--- src/rtl/snn_pkg.sv ---
// Shared types and defaults for the SNN image loader: FSM state encoding and default sizes.
// No logic here; the error digit is what a watchdog expiry reports as the classification.
package snn_pkg;

  typedef enum logic [2:0] {
    LOAD,
    UNPACK,
    START,
    WAIT,
    RESULT
  } state_e;

  localparam int          NUM_PIXELS_DEF = 784;
  localparam int          ADDR_WIDTH_DEF = 10;
  localparam logic [3:0]  DIGIT_ERR      = 4'hF;

endpackage

--- src/rtl/snn_byte_unpacker.sv ---
// Byte-wide load/shift register that serialises one pixel per shift; bit_o is valid the cycle after load_i.
// No backpressure: the owner shifts exactly once per written pixel; last_bit_o flags the eighth bit.
module snn_byte_unpacker #(
  parameter int LSB_FIRST = 1
) (
  input  logic       clk,
  input  logic       rst,
  input  logic       load_i,
  input  logic [7:0] data_i,
  input  logic       shift_i,
  output logic       bit_o,
  output logic       last_bit_o
);

  logic [7:0] shreg_q;
  logic [2:0] idx_q;

  always_ff @(posedge clk or posedge rst) begin
    if (rst) begin
      shreg_q <= '0;
      idx_q   <= '0;
    end else if (load_i) begin
      shreg_q <= data_i;
      idx_q   <= '0;
    end else if (shift_i) begin
      shreg_q <= (LSB_FIRST != 0) ? {1'b0, shreg_q[7:1]} : {shreg_q[6:0], 1'b0};
      idx_q   <= idx_q + 3'd1;
    end
  end

  assign bit_o      = (LSB_FIRST != 0) ? shreg_q[0] : shreg_q[7];
  assign last_bit_o = (idx_q == 3'd7);

endmodule

--- src/rtl/snn_image_loader.sv ---
// Unpacks a byte stream into the 1-bit input RAM (1 accept + 8 write cycles per byte), starts snn_core, returns its digit.
// byte_ready is high only in LOAD; result is held until result_ready. Watchdog on core_done under SNN_LOADER_TIMEOUT_EN.
module snn_image_loader
  import snn_pkg::*;
#(
  parameter int NUM_PIXELS     = NUM_PIXELS_DEF,
  parameter int ADDR_WIDTH     = ADDR_WIDTH_DEF,
  parameter int LSB_FIRST      = 1,
  parameter int TIMEOUT_CYCLES = 1000000
) (
  input  logic                  clk,
  input  logic                  rst,
  input  logic [7:0]            byte_data,
  input  logic                  byte_valid,
  output logic                  byte_ready,
  output logic                  ram_we,
  output logic                  ram_data,
  output logic [ADDR_WIDTH-1:0] ram_addr,
  input  logic [ADDR_WIDTH-1:0] core_addr,
  output logic                  core_start,
  input  logic                  core_done,
  input  logic [3:0]            core_digit,
  output logic [3:0]            result_digit,
  output logic                  result_valid,
  input  logic                  result_ready,
  output logic                  busy
);

  localparam logic [ADDR_WIDTH-1:0] LAST_PIX = ADDR_WIDTH'(NUM_PIXELS - 1);

  state_e                state_q, state_d;
  logic [ADDR_WIDTH-1:0] cnt_q, cnt_d;
  logic [3:0]            digit_q, digit_d;
  logic                  byte_ready_q, busy_q, ram_we_q, core_start_q, result_valid_q;
  logic                  unpk_load, unpk_shift, unpk_bit, unpk_last;

`ifdef SNN_LOADER_TIMEOUT_EN
  localparam int       TW      = $clog2(TIMEOUT_CYCLES + 1);
  localparam logic [TW-1:0] TMO_LAST = TW'(TIMEOUT_CYCLES - 1);
  logic [TW-1:0] tmo_q, tmo_d;
`else
  logic unused_tmo;
  assign unused_tmo = ^TIMEOUT_CYCLES;
`endif

  snn_byte_unpacker #(
    .LSB_FIRST (LSB_FIRST)
  ) u_unpacker (
    .clk        (clk),
    .rst        (rst),
    .load_i     (unpk_load),
    .data_i     (byte_data),
    .shift_i    (unpk_shift),
    .bit_o      (unpk_bit),
    .last_bit_o (unpk_last)
  );

  always_comb begin
    state_d    = state_q;
    cnt_d      = cnt_q;
    digit_d    = digit_q;
    unpk_load  = 1'b0;
    unpk_shift = 1'b0;
`ifdef SNN_LOADER_TIMEOUT_EN
    tmo_d      = '0;
`endif
    case (state_q)
      LOAD: begin
        if (byte_valid) begin
          unpk_load = 1'b1;
          state_d   = UNPACK;
        end
      end
      UNPACK: begin
        unpk_shift = 1'b1;
        cnt_d      = cnt_q + 1'b1;
        // Image end wins over byte end: trailing bits of the final byte are dropped.
        if (cnt_q == LAST_PIX) begin
          state_d = START;
        end else if (unpk_last) begin
          state_d = LOAD;
        end
      end
      START: begin
        cnt_d   = '0;
        state_d = WAIT;
      end
      WAIT: begin
        if (core_done) begin
          digit_d = core_digit;
          state_d = RESULT;
        end
`ifdef SNN_LOADER_TIMEOUT_EN
        else if (tmo_q == TMO_LAST) begin
          digit_d = DIGIT_ERR;
          state_d = RESULT;
        end else begin
          tmo_d = tmo_q + 1'b1;
        end
`endif
      end
      RESULT: begin
        if (result_ready) begin
          state_d = LOAD;
        end
      end
      default: state_d = LOAD;
    endcase
  end

  // Output flags are registered decodes of the next state, so they line up with state_q.
  always_ff @(posedge clk or posedge rst) begin
    if (rst) begin
      state_q        <= LOAD;
      cnt_q          <= '0;
      digit_q        <= '0;
      byte_ready_q   <= 1'b1;
      busy_q         <= 1'b0;
      ram_we_q       <= 1'b0;
      core_start_q   <= 1'b0;
      result_valid_q <= 1'b0;
`ifdef SNN_LOADER_TIMEOUT_EN
      tmo_q          <= '0;
`endif
    end else begin
      state_q        <= state_d;
      cnt_q          <= cnt_d;
      digit_q        <= digit_d;
      byte_ready_q   <= (state_d == LOAD);
      busy_q         <= (state_d != LOAD);
      ram_we_q       <= (state_d == UNPACK);
      core_start_q   <= (state_d == START);
      result_valid_q <= (state_d == RESULT);
`ifdef SNN_LOADER_TIMEOUT_EN
      tmo_q          <= tmo_d;
`endif
    end
  end

  assign byte_ready   = byte_ready_q;
  assign busy         = busy_q;
  assign ram_we       = ram_we_q;
  assign ram_data     = ram_we_q & unpk_bit;
  assign ram_addr     = (state_q == LOAD || state_q == UNPACK) ? cnt_q : core_addr;
  assign core_start   = core_start_q;
  assign result_valid = result_valid_q;
  assign result_digit = digit_q;

endmodule

--- config.mk ---
export PLATFORM = ihp-sg13g2
export DESIGN_NAME = snn_image_loader
export DESIGN_NICKNAME = d
export VERILOG_FILES = /design/src/rtl/snn_pkg.sv /design/src/rtl/snn_byte_unpacker.sv /design/src/rtl/snn_image_loader.sv
export SDC_FILE = /design/constraint.sdc
export NUM_CORES = 1
export LEC_CHECK = 0
export BUFFER_PORTS_ARGS = -buffer_cell sg13g2_buf_2
export CORE_MARGIN = 20
export CORE_UTILIZATION = 45
export CTS_CLUSTER_DIAMETER = 60
export DETAILED_ROUTE_END_ITERATION = 10
export PLACE_DENSITY = 0.73
export SLEW_MARGIN = 25
export SYNTH_ARGS = -nofsm -noshare
export SYNTH_HDL_FRONTEND = slang
export SYNTH_SLANG_ARGS = --single-unit
--- constraint.sdc ---
create_clock -name clk -period 1.1 [get_ports clk]
set_input_delay 0.055 -clock clk [delete_from_list [all_inputs] [get_ports clk]]
set_output_delay 0.055 -clock clk [all_outputs]
set_load 0.05 [all_outputs]
--- ihp-sg13g2_excerpts/config.mk ---
# From ihp-sg13g2/config.mk (excerpt)
# A value set with ?= is a default, which the design's own settings replace.
export DONT_USE_CELLS += \
sg13g2_lgcp_1 \
sg13g2_sighold \
sg13g2_slgcp_1 \
sg13g2_dfrbp_2
export CORE_MARGIN ?= 17.5
export PLACE_DENSITY ?= 0.65
export MIN_ROUTING_LAYER    ?= Metal2
export MAX_ROUTING_LAYER    ?= Metal5
--- ihp-sg13g2_excerpts/tech.lef ---
# From ihp-sg13g2/lef/sg13g2_tech.lef (excerpt)
LAYER Metal2
  TYPE ROUTING ;
  DIRECTION VERTICAL ;
  PITCH 0.48 ;
  WIDTH 0.20 ;
END Metal2
LAYER Metal3
  TYPE ROUTING ;
  DIRECTION HORIZONTAL ;
  PITCH 0.42 ;
  WIDTH 0.20 ;
END Metal3
LAYER Metal4
  TYPE ROUTING ;
  DIRECTION VERTICAL ;
  PITCH 0.48 ;
  WIDTH 0.20 ;
END Metal4
LAYER Metal5
  TYPE ROUTING ;
  DIRECTION HORIZONTAL ;
  PITCH 0.42 ;
  WIDTH 0.20 ;
END Metal5
# From ihp-sg13g2/lef/sg13g2_stdcell.lef (excerpt)
SITE CoreSite
  CLASS CORE ;
  SIZE 0.48 BY 3.78 ;
END CoreSite
--- ihp-sg13g2_excerpts/setRC.tcl ---
# From ihp-sg13g2/setRC.tcl (excerpt)
# kohm/um and pF/um, for estimates until the routed wires are extracted.
set_layer_rc -layer Metal2 -resistance 2.53519E-03 -capacitance 1.69121E-04
set_layer_rc -layer Metal3 -resistance 1.54329E-03 -capacitance 1.82832E-04
set_layer_rc -layer Metal4 -resistance 6.31424E-04 -capacitance 1.66454E-04
set_layer_rc -layer Metal5 -resistance 6.84051E-04 -capacitance 8.57431E-05
set_wire_rc -signal -resistance 2.07259E-03 -capacitance 1.73072E-04
set_wire_rc -clock -resistance 2.48603E-03 -capacitance 1.44812E-04
--- ihp-sg13g2_excerpts/cells.lib ---
/* Parts of the Liberty data used for synthesis and timing (excerpt, values as in the source).
   Cells: for some kinds of gate, the type with the most instances after synthesis (run 1). It also
   covers part of the worst setup path after layout (run 1). Some of that path's arcs have their
   delay table, with only the index points near the path's slews and loads. Everything else is left
   out. */
/* ihp-sg13g2/lib/sg13g2_stdcell_typ_1p20V_25C.lib */
library (sg13g2_stdcell_typ_1p20V_25C) {
  delay_model : table_lookup;
  capacitive_load_unit (1,pf);
  leakage_power_unit : "1pW";
  time_unit : "1ns";
  voltage_unit : "1V";
  nom_temperature : 25;
  nom_voltage : 1.2;
  operating_conditions (sg13g2_stdcell_typ_1p20V_25C) {
    process : 1;
    temperature : 25;
    voltage : 1.2;
  }
  lu_table_template (TIMING_DELAY_7x7ds1) {
    variable_1 : input_net_transition;
    variable_2 : total_output_net_capacitance;
  }
  cell (sg13g2_buf_1) {
    area : 7.2576;
    pin (X) {
      direction : "output";
      function : "A";
      timing () {
        related_pin : "A";
        timing_sense : positive_unate;
        timing_type : combinational;
        cell_rise (TIMING_DELAY_7x7ds1) {
          index_1 ("0.0186, 0.0966");
          index_2 ("0.001, 0.0234, 0.039");
          values ( \
            "0.0497009, 0.115315, 0.158891", \
            "0.0829743, 0.149228, 0.192875" \
          );
        }
      }
    }
    pin (A) {
      direction : "input";
      capacitance : 0.00226339;
      rise_capacitance : 0.00229273;
      fall_capacitance : 0.00223405;
    }
  }
  cell (sg13g2_dfrbpq_1) {
    area : 48.9888;
    cell_leakage_power : 510.516;
    pin (Q) {
      direction : "output";
      function : "IQ";
      timing () {
        related_pin : "CLK";
        timing_sense : non_unate;
        timing_type : rising_edge;
        cell_rise (TIMING_DELAY_7x7ds1) {
          index_1 ("0.0186, 0.0966");
          index_2 ("0.0234, 0.039, 0.0648");
          values ( \
            "0.221556, 0.264872, 0.336742", \
            "0.259702, 0.303134, 0.374646" \
          );
        }
      }
    }
    pin (CLK) {
      direction : "input";
      capacitance : 0.00276968;
      rise_capacitance : 0.00296935;
      fall_capacitance : 0.00253673;
    }
    pin (D) {
      direction : "input";
      capacitance : 0.00141962;
      rise_capacitance : 0.00140953;
      fall_capacitance : 0.00142972;
    }
    pin (RESET_B) {
      direction : "input";
      capacitance : 0.00508666;
      rise_capacitance : 0.00509659;
      fall_capacitance : 0.00507838;
    }
    ff (IQ,IQN) {
      clear : "RESET_B'";
      clocked_on : "CLK";
      next_state : "D";
    }
  }
  cell (sg13g2_mux2_1) {
    area : 18.144;
    cell_leakage_power : 246.339;
    pin (X) {
      direction : "output";
      function : "(!S*A0)+(S*A1)";
    }
    pin (A0) {
      direction : "input";
      capacitance : 0.00278055;
      rise_capacitance : 0.00282301;
      fall_capacitance : 0.00273808;
    }
    pin (A1) {
      direction : "input";
      capacitance : 0.00288461;
      rise_capacitance : 0.0029269;
      fall_capacitance : 0.00284232;
    }
    pin (S) {
      direction : "input";
      capacitance : 0.00505031;
      rise_capacitance : 0.00509659;
      fall_capacitance : 0.00500403;
    }
  }
  cell (sg13g2_nand3_1) {
    area : 9.072;
    pin (Y) {
      direction : "output";
      function : "!(A*B*C)";
      timing () {
        related_pin : "B";
        timing_sense : negative_unate;
        timing_type : combinational;
        cell_fall (TIMING_DELAY_7x7ds1) {
          index_1 ("0.0186, 0.0966");
          index_2 ("0.001, 0.0234, 0.039");
          values ( \
            "0.0533148, 0.188643, 0.281644", \
            "0.0793009, 0.223065, 0.316535" \
          );
        }
      }
    }
    pin (A) {
      direction : "input";
      capacitance : 0.00287977;
      rise_capacitance : 0.00291574;
      fall_capacitance : 0.0028438;
    }
    pin (B) {
      direction : "input";
      capacitance : 0.00300949;
      rise_capacitance : 0.00311491;
      fall_capacitance : 0.00290407;
    }
    pin (C) {
      direction : "input";
      capacitance : 0.00297917;
      rise_capacitance : 0.00310025;
      fall_capacitance : 0.00285809;
    }
  }
  cell (sg13g2_nor2_1) {
    area : 7.2576;
    cell_leakage_power : 82.9235;
    pin (Y) {
      direction : "output";
      function : "!(A+B)";
    }
    pin (A) {
      direction : "input";
      capacitance : 0.00304068;
      rise_capacitance : 0.00301218;
      fall_capacitance : 0.00306918;
    }
    pin (B) {
      direction : "input";
      capacitance : 0.00291906;
      rise_capacitance : 0.00299277;
      fall_capacitance : 0.00284534;
    }
  }
  cell (sg13g2_nor2b_2) {
    area : 12.7008;
    pin (Y) {
      direction : "output";
      function : "!(A+!B_N)";
      timing () {
        related_pin : "B_N";
        timing_sense : positive_unate;
        timing_type : combinational;
        cell_rise (TIMING_DELAY_7x7ds1) {
          index_1 ("0.0966, 0.174, 0.3294");
          index_2 ("0.001, 0.0468, 0.078");
          values ( \
            "0.116584, 0.252127, 0.34221", \
            "0.14183, 0.278166, 0.368214", \
            "0.178896, 0.316831, 0.406917" \
          );
        }
      }
    }
    pin (A) {
      direction : "input";
      capacitance : 0.00567165;
      rise_capacitance : 0.00582798;
      fall_capacitance : 0.00551533;
    }
    pin (B_N) {
      direction : "input";
      capacitance : 0.00268047;
      rise_capacitance : 0.00272502;
      fall_capacitance : 0.00263592;
    }
  }
  cell (sg13g2_o21ai_1) {
    area : 9.072;
    cell_leakage_power : 126.64;
    pin (Y) {
      direction : "output";
      function : "!((A1+A2)*B1)";
      timing () {
        related_pin : "A2";
        timing_sense : negative_unate;
        timing_type : combinational;
        cell_rise (TIMING_DELAY_7x7ds1) {
          index_1 ("0.0186, 0.0966, 0.174, 0.3294");
          index_2 ("0.001, 0.0234, 0.039");
          values ( \
            "0.0584838, 0.216364, 0.323736", \
            "0.0878974, 0.251992, 0.359716", \
            "0.108542, 0.286795, 0.394957", \
            "0.138326, 0.351492, 0.466028" \
          );
        }
      }
    }
    pin (A1) {
      direction : "input";
      capacitance : 0.00337155;
      rise_capacitance : 0.00346418;
      fall_capacitance : 0.00327892;
    }
    pin (A2) {
      direction : "input";
      capacitance : 0.0033406;
      rise_capacitance : 0.00352754;
      fall_capacitance : 0.00315366;
    }
    pin (B1) {
      direction : "input";
      capacitance : 0.00320963;
      rise_capacitance : 0.00329962;
      fall_capacitance : 0.00311964;
    }
  }
  cell (sg13g2_or3_2) {
    area : 14.5152;
    pin (X) {
      direction : "output";
      function : "(A+B+C)";
      timing () {
        related_pin : "A";
        timing_sense : positive_unate;
        timing_type : combinational;
        cell_rise (TIMING_DELAY_7x7ds1) {
          index_1 ("0.0186, 0.0966, 0.174, 0.3294");
          index_2 ("0.001, 0.0468, 0.078");
          values ( \
            "0.0744687, 0.148126, 0.192053", \
            "0.118245, 0.192609, 0.236409", \
            "0.149609, 0.226001, 0.269674", \
            "0.195964, 0.276977, 0.320558" \
          );
        }
      }
    }
    pin (A) {
      direction : "input";
      capacitance : 0.00258569;
      rise_capacitance : 0.00259398;
      fall_capacitance : 0.00257739;
    }
    pin (B) {
      direction : "input";
      capacitance : 0.00252154;
      rise_capacitance : 0.00255633;
      fall_capacitance : 0.00248675;
    }
    pin (C) {
      direction : "input";
      capacitance : 0.00239671;
      rise_capacitance : 0.002495;
      fall_capacitance : 0.00229842;
    }
  }
}
* Cells and area after synthesis (run 1), for the excerpt's cell types
** Instances and area
- dfrbpq_1 :: count 32, area of all instances 1567.6 sq um
- mux2_1 :: count 27, area of all instances 489.9 sq um
- o21ai_1 :: count 11, area of all instances 99.8 sq um
- nor2_1 :: count 9, area of all instances 65.3 sq um
- nand3_1 :: count 5, area of all instances 45.4 sq um
- buf_1 :: count 4, area of all instances 29.0 sq um
- or3_2 :: count 1, area of all instances 14.5 sq um
- nor2b_2 :: count 1, area of all instances 12.7 sq um
- other types (23) :: count 67, area of all instances 713.0 sq um
- total :: count 157, area of all instances 3037.2 sq um

* Worst setup path after layout (run 1), arc by arc
Extracted parasitics: loads include the wires, and delays are computed at the effective capacitance, not at the whole load.
** Launch
- Path kind :: register to register
- Launch clock arrival :: 0.2177 ns
** Arcs
- dfrbpq_1 :: timing arc CLK to Q, edges rise to rise, input wire delay 0.0000 ns, input slew 0.0378 ns, fanout 5, load capacitance 0.0264 pF, cell delay 0.2388 ns, arrival at the output 0.4565 ns
- nor2b_2 :: timing arc B_N to Y, edges rise to rise, input wire delay 0.0004 ns, input slew 0.1128 ns, fanout 2, load capacitance 0.0097 pF, cell delay 0.1476 ns, arrival at the output 0.6045 ns
- buf_1 :: timing arc A to X, edges rise to rise, input wire delay 0.0000 ns, input slew 0.0585 ns, fanout 4, load capacitance 0.0173 pF, cell delay 0.1147 ns, arrival at the output 0.7193 ns
- nand3_1 :: timing arc B to Y, edges rise to fall, input wire delay 0.0001 ns, input slew 0.0786 ns, fanout 2, load capacitance 0.0121 pF, cell delay 0.1435 ns, arrival at the output 0.8629 ns
- o21ai_1 :: timing arc A2 to Y, edges fall to rise, input wire delay 0.0001 ns, input slew 0.1262 ns, fanout 2, load capacitance 0.0095 pF, cell delay 0.1600 ns, arrival at the output 1.0230 ns
- or3_2 :: timing arc A to X, edges rise to rise, input wire delay 0.0002 ns, input slew 0.1357 ns, fanout 2, load capacitance 0.0043 pF, cell delay 0.1394 ns, arrival at the output 1.1626 ns
** End of the path
- Arrival time :: 1.1626 ns
- Required time :: 1.2048 ns
- Setup slack :: 0.0422 ns

==> metrics.txt, run 1 <==
FMAX=about 0.95 GHz; IO Pins=47; drt wl/cell=24.73 um; Setup Skew=around 0.0037 ns; Yosys top cell area share=about 52%; slew margin rel.=89.48%; Die ar.=~0.015 mm2; Post-Syn Nets=184; GPL Wtd Cong=about 0.53; Netlist cell types=31; worst slew pin tran=~0.26 ns; Critical Path Source Type=flop; first-pass iteration count of the detailed router=4; initial antenna violation count=0; most common library cells after synthesis=dfrbpq_1 (32), mux2_1 (27), o21ai_1 (11); post-synthesis cell count=157; nets@finish=264; final setup margin=0.04220 ns; max-fanout violation count=0; Area Growth Syn to Fin=29.03%; Die Wd=122.2 um; Worst Setup Path Type=reg -> reg; first-pass GRT wire length=a little over 9000 um; initial cell density of the core=approximately 47%; critical path required time=between 1 and 1.5 ns; Final setup violation count=0; fin crit period=1.058 ns; Root Driver=buf_4; placed cell area=about 0.0036 mm2; Residual DRC=0; Top FF cell, synth=dfrbpq_1; critical path peak fanout=5; drt initial violations=between 90 and 100; placed cell count=220; FILL cells=around 340; HP Class=in -> reg; IO Port Bufs=46; remaining antenna violation count=0; final hold violations=0; Synth warnings=1; drt via density=between 5 and 6; status=finished, final reports clean; area of the core=around 0.0065 mm2; synth top area cells=dfrbpq_1 (52%), mux2_1 (16%), xnor2_1 (3.3%), o21ai_1 (3.3%), nor2_1 (2.2%); CTS Buf Count=9; dpl hpwl=between 4000 and 5000 um; # diodes=0; H-tree depth=3; unrepaired setup endpoints after global routing=true; vias in the first global route=approximately 1,500; Clock Sinks=32; Clk pin slew, worst setup/hold paths=roughly 0.04 ns; CTS tree=done; setup TNS=0 ns; most instantiated library cell after synthesis=dfrbpq_1; largest net degree at the start of global routing=9; Max VDD drop=12,180 uV; Layout Cells excl Fill=roughly 240; Tot GR Track Use=5.889%; clock buffer depth=2; max-cap violation count=0; num tapcells=0; # rows=21; leakage power=between 150 and 200 nW; final instance area=0.003919 mm2; area leader, netlist=dfrbpq_1; worst skew pair latency=around 0.22 ns; Mapped Area=roughly 0.0030 mm2; Yosys reg bits=32; Arrival @ worst endpoint=approximately 1.2 ns; Mean Syn Cell Area=~19 um2; CP Capture Type=flop; vias=~1,300; layout cell share with drive strength beyond 1=between 20% and 30%; Seq/Total Area, Yosys=51.61%; Max Slew Vio Count=0; pwr dens=1101 mW/mm2; period utilization=a little over nine tenths; Die H=122.2 um; WL final=5984 um; DP Worst Slack=0.02196 ns; total grt overflow=0
==> final cells by class <==
type	instances	area [um2]	area share [%]
inverters	9	48.99	1.250
repair buffers	77	780.2	19.91
flip-flops and latches	32	1571	40.09
multi-input cells	108	1337	34.12
clock buffers	16	181.4	4.630
==> kinds of logic after synthesis <==
logic type	synth area share (%)
AOI/OAI and AO/OA	5.792
buffers and inverters	4.719
xor gates and xnor gates	3.823
DFF	51.61
and+or+nand+nor	17.26
muxes	16.79
==> metal layers <==
metal	wire length (um)	vias up	GRT usage [%]
Metal5	0	-	0
Metal2	3244	593	14.17
Metal1	-	742	-
Metal4	40	0	0
Metal3	2699	8	9.876
==> placed cells by master (no fill, tap or decap) <==
master,n
buf_2,37
dfrbpq_1,30
buf_1,30
mux2_1,27
buf_4,21
o21ai_1,11
inv_1,9
nor2_1,8
xnor2_1,7
a21oi_1,6
nand3_1,5
nor4_1,5
nand3b_1,4
nand2b_1,4
nand2_1,4
and2_1,3
nor3_1,3
buf_8,3
nor2_2,2
or4_1,2
nand4_1,2
nor3_2,2
or2_1,2
nor2b_1,2
a22oi_1,2
dlygate4sd3_1,2
dfrbpq_2,2
nor2b_2,1
nand2_2,1
or3_2,1
or3_1,1
and4_1,1
xor2_1,1
mux2_2,1
==> critical path, cell delays in order, from the launching register on <==
cell and delay (ns):
dfrbpq_1 0.24, nor2b_2 0.15, buf_1 0.11, nand3_1 0.14
o21ai_1 0.16, or3_2 0.14
==> sequential cells by signal, indices dropped and copies added, names as in the netlist, 2 cells and up <==
register / cells
state_q: 2
u_unpacker.idx_q: 3
result_digit: 4
u_unpacker.shreg_q: 8
cnt_q: 10
==> final timing paths <==
kind / from / endpoint / slack, ns / cells past startpoint
worst max-delay path: state_q[0] / busy / 0.04 / 5
worst min-delay path: core_digit[2] / result_digit[2] / 0.02 / 2
worst max register to register: state_q[0] / busy / 0.04 / 5
worst min register to register: u_unpacker.shreg_q[7] / u_unpacker.shreg_q[7] / 0.31 / 2
max in group asynchronous: rst / cnt_q[5] / 0.65 / 3
min in group asynchronous: rst / result_digit[0] / 0.14 / 2
==> report_power, final <==
part           switching (mW)  internal (mW)
clock                   0.286          0.370
combinational           0.788          0.663
sequential              0.140           2.07
total                    1.21           3.10
==> stage by stage <==
stage / util, % / power (mW) / hold WS [ns]
2_1_floorplan: - / 3.277 / 0.1653
3_3_place_gp: 54.82 / 3.589 / 0.2453
3_5_place_dp: 54.82 / 3.621 / 0.2445
4_1_cts: 58.85 / 4.340 / 0.008699
5_1_grt: 60.50 / 4.529 / -0.0002857
6_report: 60.50 / 4.316 / 0.02246
==> timing repair <==
action,CTS,global route
endpoints found under the setup margin,10,18
pin swaps,0,1
setup buffers,0,4
hold buffers,0,2
cloned,0,0
gates resized for setup,17,5
hold endpoints to repair,0,2
Note: power is estimated with default switching activity, not from simulation.
==> inputs of run 2 (changes only) <==
- CTS_BUF_LIST: default -> sg13g2_buf_4 sg13g2_buf_8
==> metrics.txt, run 2 (same netlist as run 1, synthesis figures left out) <==
Critical Path Source Type=flop; unrepaired setup endpoints after global routing=true; pwr dens=between 1000 and 1500 mW/mm2; initial antenna violation count=0; Worst Reg-to-Reg Cells=5; CP Capture Type=output pin; total grt overflow=0; clock buffer depth=2; Final setup violation count=0; final setup margin=a little over 0.05 ns; Root Driver=buf_4; hold_ws=between 0.02 and 0.025 ns; H-tree depth=3; critical path required time=about 1.0 ns; # rows=21; GPL Wtd Cong=0.5323; worst r2r src=state_q[0]; DP Worst Slack=about 0.022 ns; Min-Delay Startpoint=core_digit[2]; number of flip-flops in the largest register=10; Worst setup startpoint=result_valid; critical path peak fanout=8; Max Slew Vio Count=0; Hold Path Sink=result_digit[2]; R2R Setup Slk=just over 0.05 ns; reg-to-reg endpoint=busy; Arrival @ worst endpoint=between 0.9 and 1 ns; largest net degree at the start of global routing=9; Setup Skew=around 0.0054 ns; Clock Sinks=32; HP Class=in -> reg; first-pass iteration count of the detailed router=4; Metal2 Wirelength=about 3200 um; placed cell count=220; first-pass GRT wire length=about 9300 um; Die H=approximately 120 um; layout cell share with drive strength beyond 1=between 20 and 30%; Clk pin slew, worst setup/hold paths=around 0.04 ns; FMAX=between 0.9 and 1 GHz; Tot Pwr=roughly 4.3 mW; initial cell density of the core=a little under half; Residual DRC=0; Die Wd=122.2 um; final hold violations=0; Die ar.=around 0.015 mm2; Tot GR Track Use=~6%; vias=1,335; most frequent cells in the layout=buf_2 (37), dfrbpq_1 (30), mux2_1 (27); drt initial violations=94; worst skew pair latency=0.22 ns; IO Port Bufs=46; Routed Metal3 length=around 2700 um; remaining antenna violation count=0; period utilization=between 90% and 100%; setup TNS=0 ns; Area Growth Syn to Fin=28.61%; fin crit period=around 1.0 ns; nets@finish=264; worst hold stages=2; Layout Cells excl Fill=242; area of the core=about 0.0065 mm2; leakage power=between 150 and 200 nW; status=finished, final reports clean; max-cap violation count=0; WL final=approximately 6000 um; Metal4 WL=just under 40 um; worst slew pin tran=roughly 0.26 ns; Most flops, register=cnt_q; IO Pins=47; CTS Buf Count=9; num tapcells=0; CTS tree=done; drt via density=5.517; # diodes=0; Worst Setup Path Type=reg -> out; vias in the first global route=around 1,500; Max VDD drop=between 10,000 and 15,000 uV; drt wl/cell=between 20 and 25 um; max-fanout violation count=0; dpl hpwl=roughly 4500 um; slew margin rel.=about nine tenths; commonest non-fill, non-tap cell in the layout=buf_2
[run 2: worst max-delay path by stage]
stage | end | slack, ns | cells past startpoint
final | ram_addr[0] | 0.05 | 5
after global routing | ram_addr[0] | -0.009 | 5
after CTS | ram_addr[6] | 0.02 | 5
after detailed placement | busy | 0.02 | 4
after global placement | byte_ready | 0.07 | 4
after floorplan | cnt_q[9] | 0.03 | 5
[run 2: area by class of cell]
type                    count  area [um2]
fillers                   344        2571
repair buffers             77       780.2
clock inverters             7       38.10
multi-input cells         108        1337
flip-flops and latches     32        1571
clock buffers               9       130.6
inverters                   9       48.99
[run 2: routing by layer]
layer	track usage, %	part of all wire (%)	vias up
Metal2	14.17	54	585
Metal1	-	-	742
Metal3	9.876	45	8
Metal4	0	0.65	0
Metal5	0	0	-
[run 2: per-stage QoR]
stage | utilization [%] | area (um2)
floorplan | - | 3041
global placement | 54.82 | 3551
detailed placement | 54.82 | 3551
CTS | 58.66 | 3799
global route | 60.31 | 3906
finish | 60.31 | 3906
[run 2: worst max-delay path: stages (launching register included)]
cell and delay, ns:
dfrbpq_2 0.20, buf_4 0.09, nor2_2 0.10, buf_8 0.11
mux2_2 0.17, buf_4 0.11
[run 2: power breakdown]
part           internal (mW)  switching (mW)
combinational          0.663           0.786
sequential              2.07           0.140
clock                  0.318           0.291
[run 2: what timing repair did]
item / CTS / global route
pin swaps: 0 / 1
resized for setup: 17 / 5
setup buffers: 0 / 4
hold buffers: 0 / 2
endpoints found under the hold margin: 0 / 2
setup endpoints to repair: 10 / 18
==> inputs of run 3 (changes only) <==
- CORE_ASPECT_RATIO: default -> 0.9
- CORE_UTILIZATION: 45 -> 44
- PLACE_DENSITY: 0.73 -> 0.72
==> metrics.txt, run 3 (same netlist as run 1, synthesis figures left out) <==
CP Capture Point=result_digit[3]; FILL cells=roughly 360; period utilization=96.21%; vias in the first global route=around 1,500; commonest non-fill, non-tap cell in the layout=buf_2; slew margin rel.=approximately 90%; Clock Sinks=32; GPL Wtd Cong=0.5474; drt initial violations=between 60 and 70; HP Class=in -> reg; Die Wd=between 100 and 150 um; initial antenna violation count=0; H-tree depth=3; Layout Cells excl Fill=~240; worst hold stages=3; leakage power=around 190 nW; largest net degree at the start of global routing=9; remaining antenna violation count=0; status=finished, final reports clean; unrepaired setup endpoints after global routing=true; drt wl/cell=~25 um; hold_ws=between 0.01 and 0.015 ns; R2R Setup Slk=around 0.042 ns; final design utilization=between 50% and 60%; reg-to-reg endpoint=result_digit[3]; number of flip-flops in the largest register=10; vias=around 1,400; WL final=6082 um; final setup margin=roughly 0.042 ns; nets@finish=266; Tot GR Track Use=about 5.6%; placed cell count=about 220; max-cap violation count=0; first-pass GRT wire length=just over 9000 um; # diodes=0; Root Driver=buf_4; Clk pin slew, worst setup/hold paths=0.04 ns; worst r2r src=result_valid; area of the core=between 0.006 and 0.007 mm2; clock buffer depth=2; IO Pins=47; initial cell density of the core=a little under half; DP Worst Slack=0.06475 ns; first-pass iteration count of the detailed router=4; Final setup violation count=0; max-fanout violation count=0; Arrival @ worst endpoint=between 1 and 1.5 ns; critical path peak fanout=6; Worst setup startpoint=result_valid; Worst Setup Path Type=reg -> reg; cts-stage hold buffer count=0; placed cell area=about 0.0035 mm2; Residual DRC=0; FMAX=0.9449 GHz; worst slew pin tran=0.2336 ns; Tot Pwr=about 4.3 mW; Max VDD drop=between 10,000 and 15,000 uV; CTS Buf Count=9; # rows=20; drt via density=approximately 5.7; IO Port Bufs=between 40 and 50; Setup Skew=~0.0059 ns; Max Slew Vio Count=0; Area Growth Syn to Fin=29.57%; Die H=118.8 um; num tapcells=0; final hold violations=0; CP Capture Type=flop; total grt overflow=0; worst skew pair latency=~0.22 ns; Die ar.=0.01516 mm2; pwr dens=~1100 mW/mm2; critical path required time=~1.2 ns; final instance area=a little under 0.004 mm2; setup TNS=0 ns; fin crit period=1.058 ns; Critical Path Source Type=flop; most frequent cells in the layout=buf_2 (46), dfrbpq_1 (29), mux2_1 (27); CTS tree=done; dpl hpwl=about 4400 um; Worst Reg-to-Reg Cells=6; Most flops, register=cnt_q; layout cell share with drive strength beyond 1=33.61%
## run 3: how the worst min path moves through the flow
| stage | startpoint | end | slack [ns] |
|---|---|---|---|
| 4_1_cts | byte_data[7] | u_unpacker.shreg_q[7] | 0.009 |
| 2_1_floorplan | byte_data[7] | u_unpacker.shreg_q[7] | 0.17 |
| 6_report | byte_data[7] | u_unpacker.shreg_q[7] | 0.01 |
| 3_5_place_dp | byte_data[7] | u_unpacker.shreg_q[7] | 0.24 |
| 5_1_grt | core_digit[2] | result_digit[2] | 0.006 |
| 3_3_place_gp | byte_data[7] | u_unpacker.shreg_q[7] | 0.24 |
## run 3: repair_timing
item / CTS / global route
endpoints found under the setup margin: 12 / 25
gates resized for setup: 17 / 12
setup buffers: 5 / 4
cloned: 0 / 0
pin swaps: 0 / 5
## run 3: where the power goes
group / internal, mW / total, mW / switching (mW)
Sequential: 2.07 / 2.19 / 0.122
Combinational: 0.701 / 1.52 / 0.816
Clock: 0.318 / 0.605 / 0.287
Total: 3.09 / 4.31 / 1.22
## run 3: critical path, cell delays in order (launching register included)
cell and delay [ns]:
dfrbpq_2 0.19, buf_2 0.10, nand2b_1 0.11, buf_2 0.13
nor3_2 0.13, buf_1 0.12, mux2_1 0.17
## run 3: area by class of cell
type	instances	area, um2	share of cell area (%)
sequential	32	1573	39.97
multi-input combinational	108	1359	34.53
timing repair buffer	79	785.6	19.96
clock buffer	9	130.6	3.320
inverter	9	48.99	1.245
clock inverter	7	38.10	0.9682
## run 3: metal layers
layer,vias to the layer above,wire [um],track usage (%)
Metal1,745,-,-
Metal5,-,0,0
Metal3,36,2556,8.861
Metal4,0,159,0
Metal2,599,3366,13.93
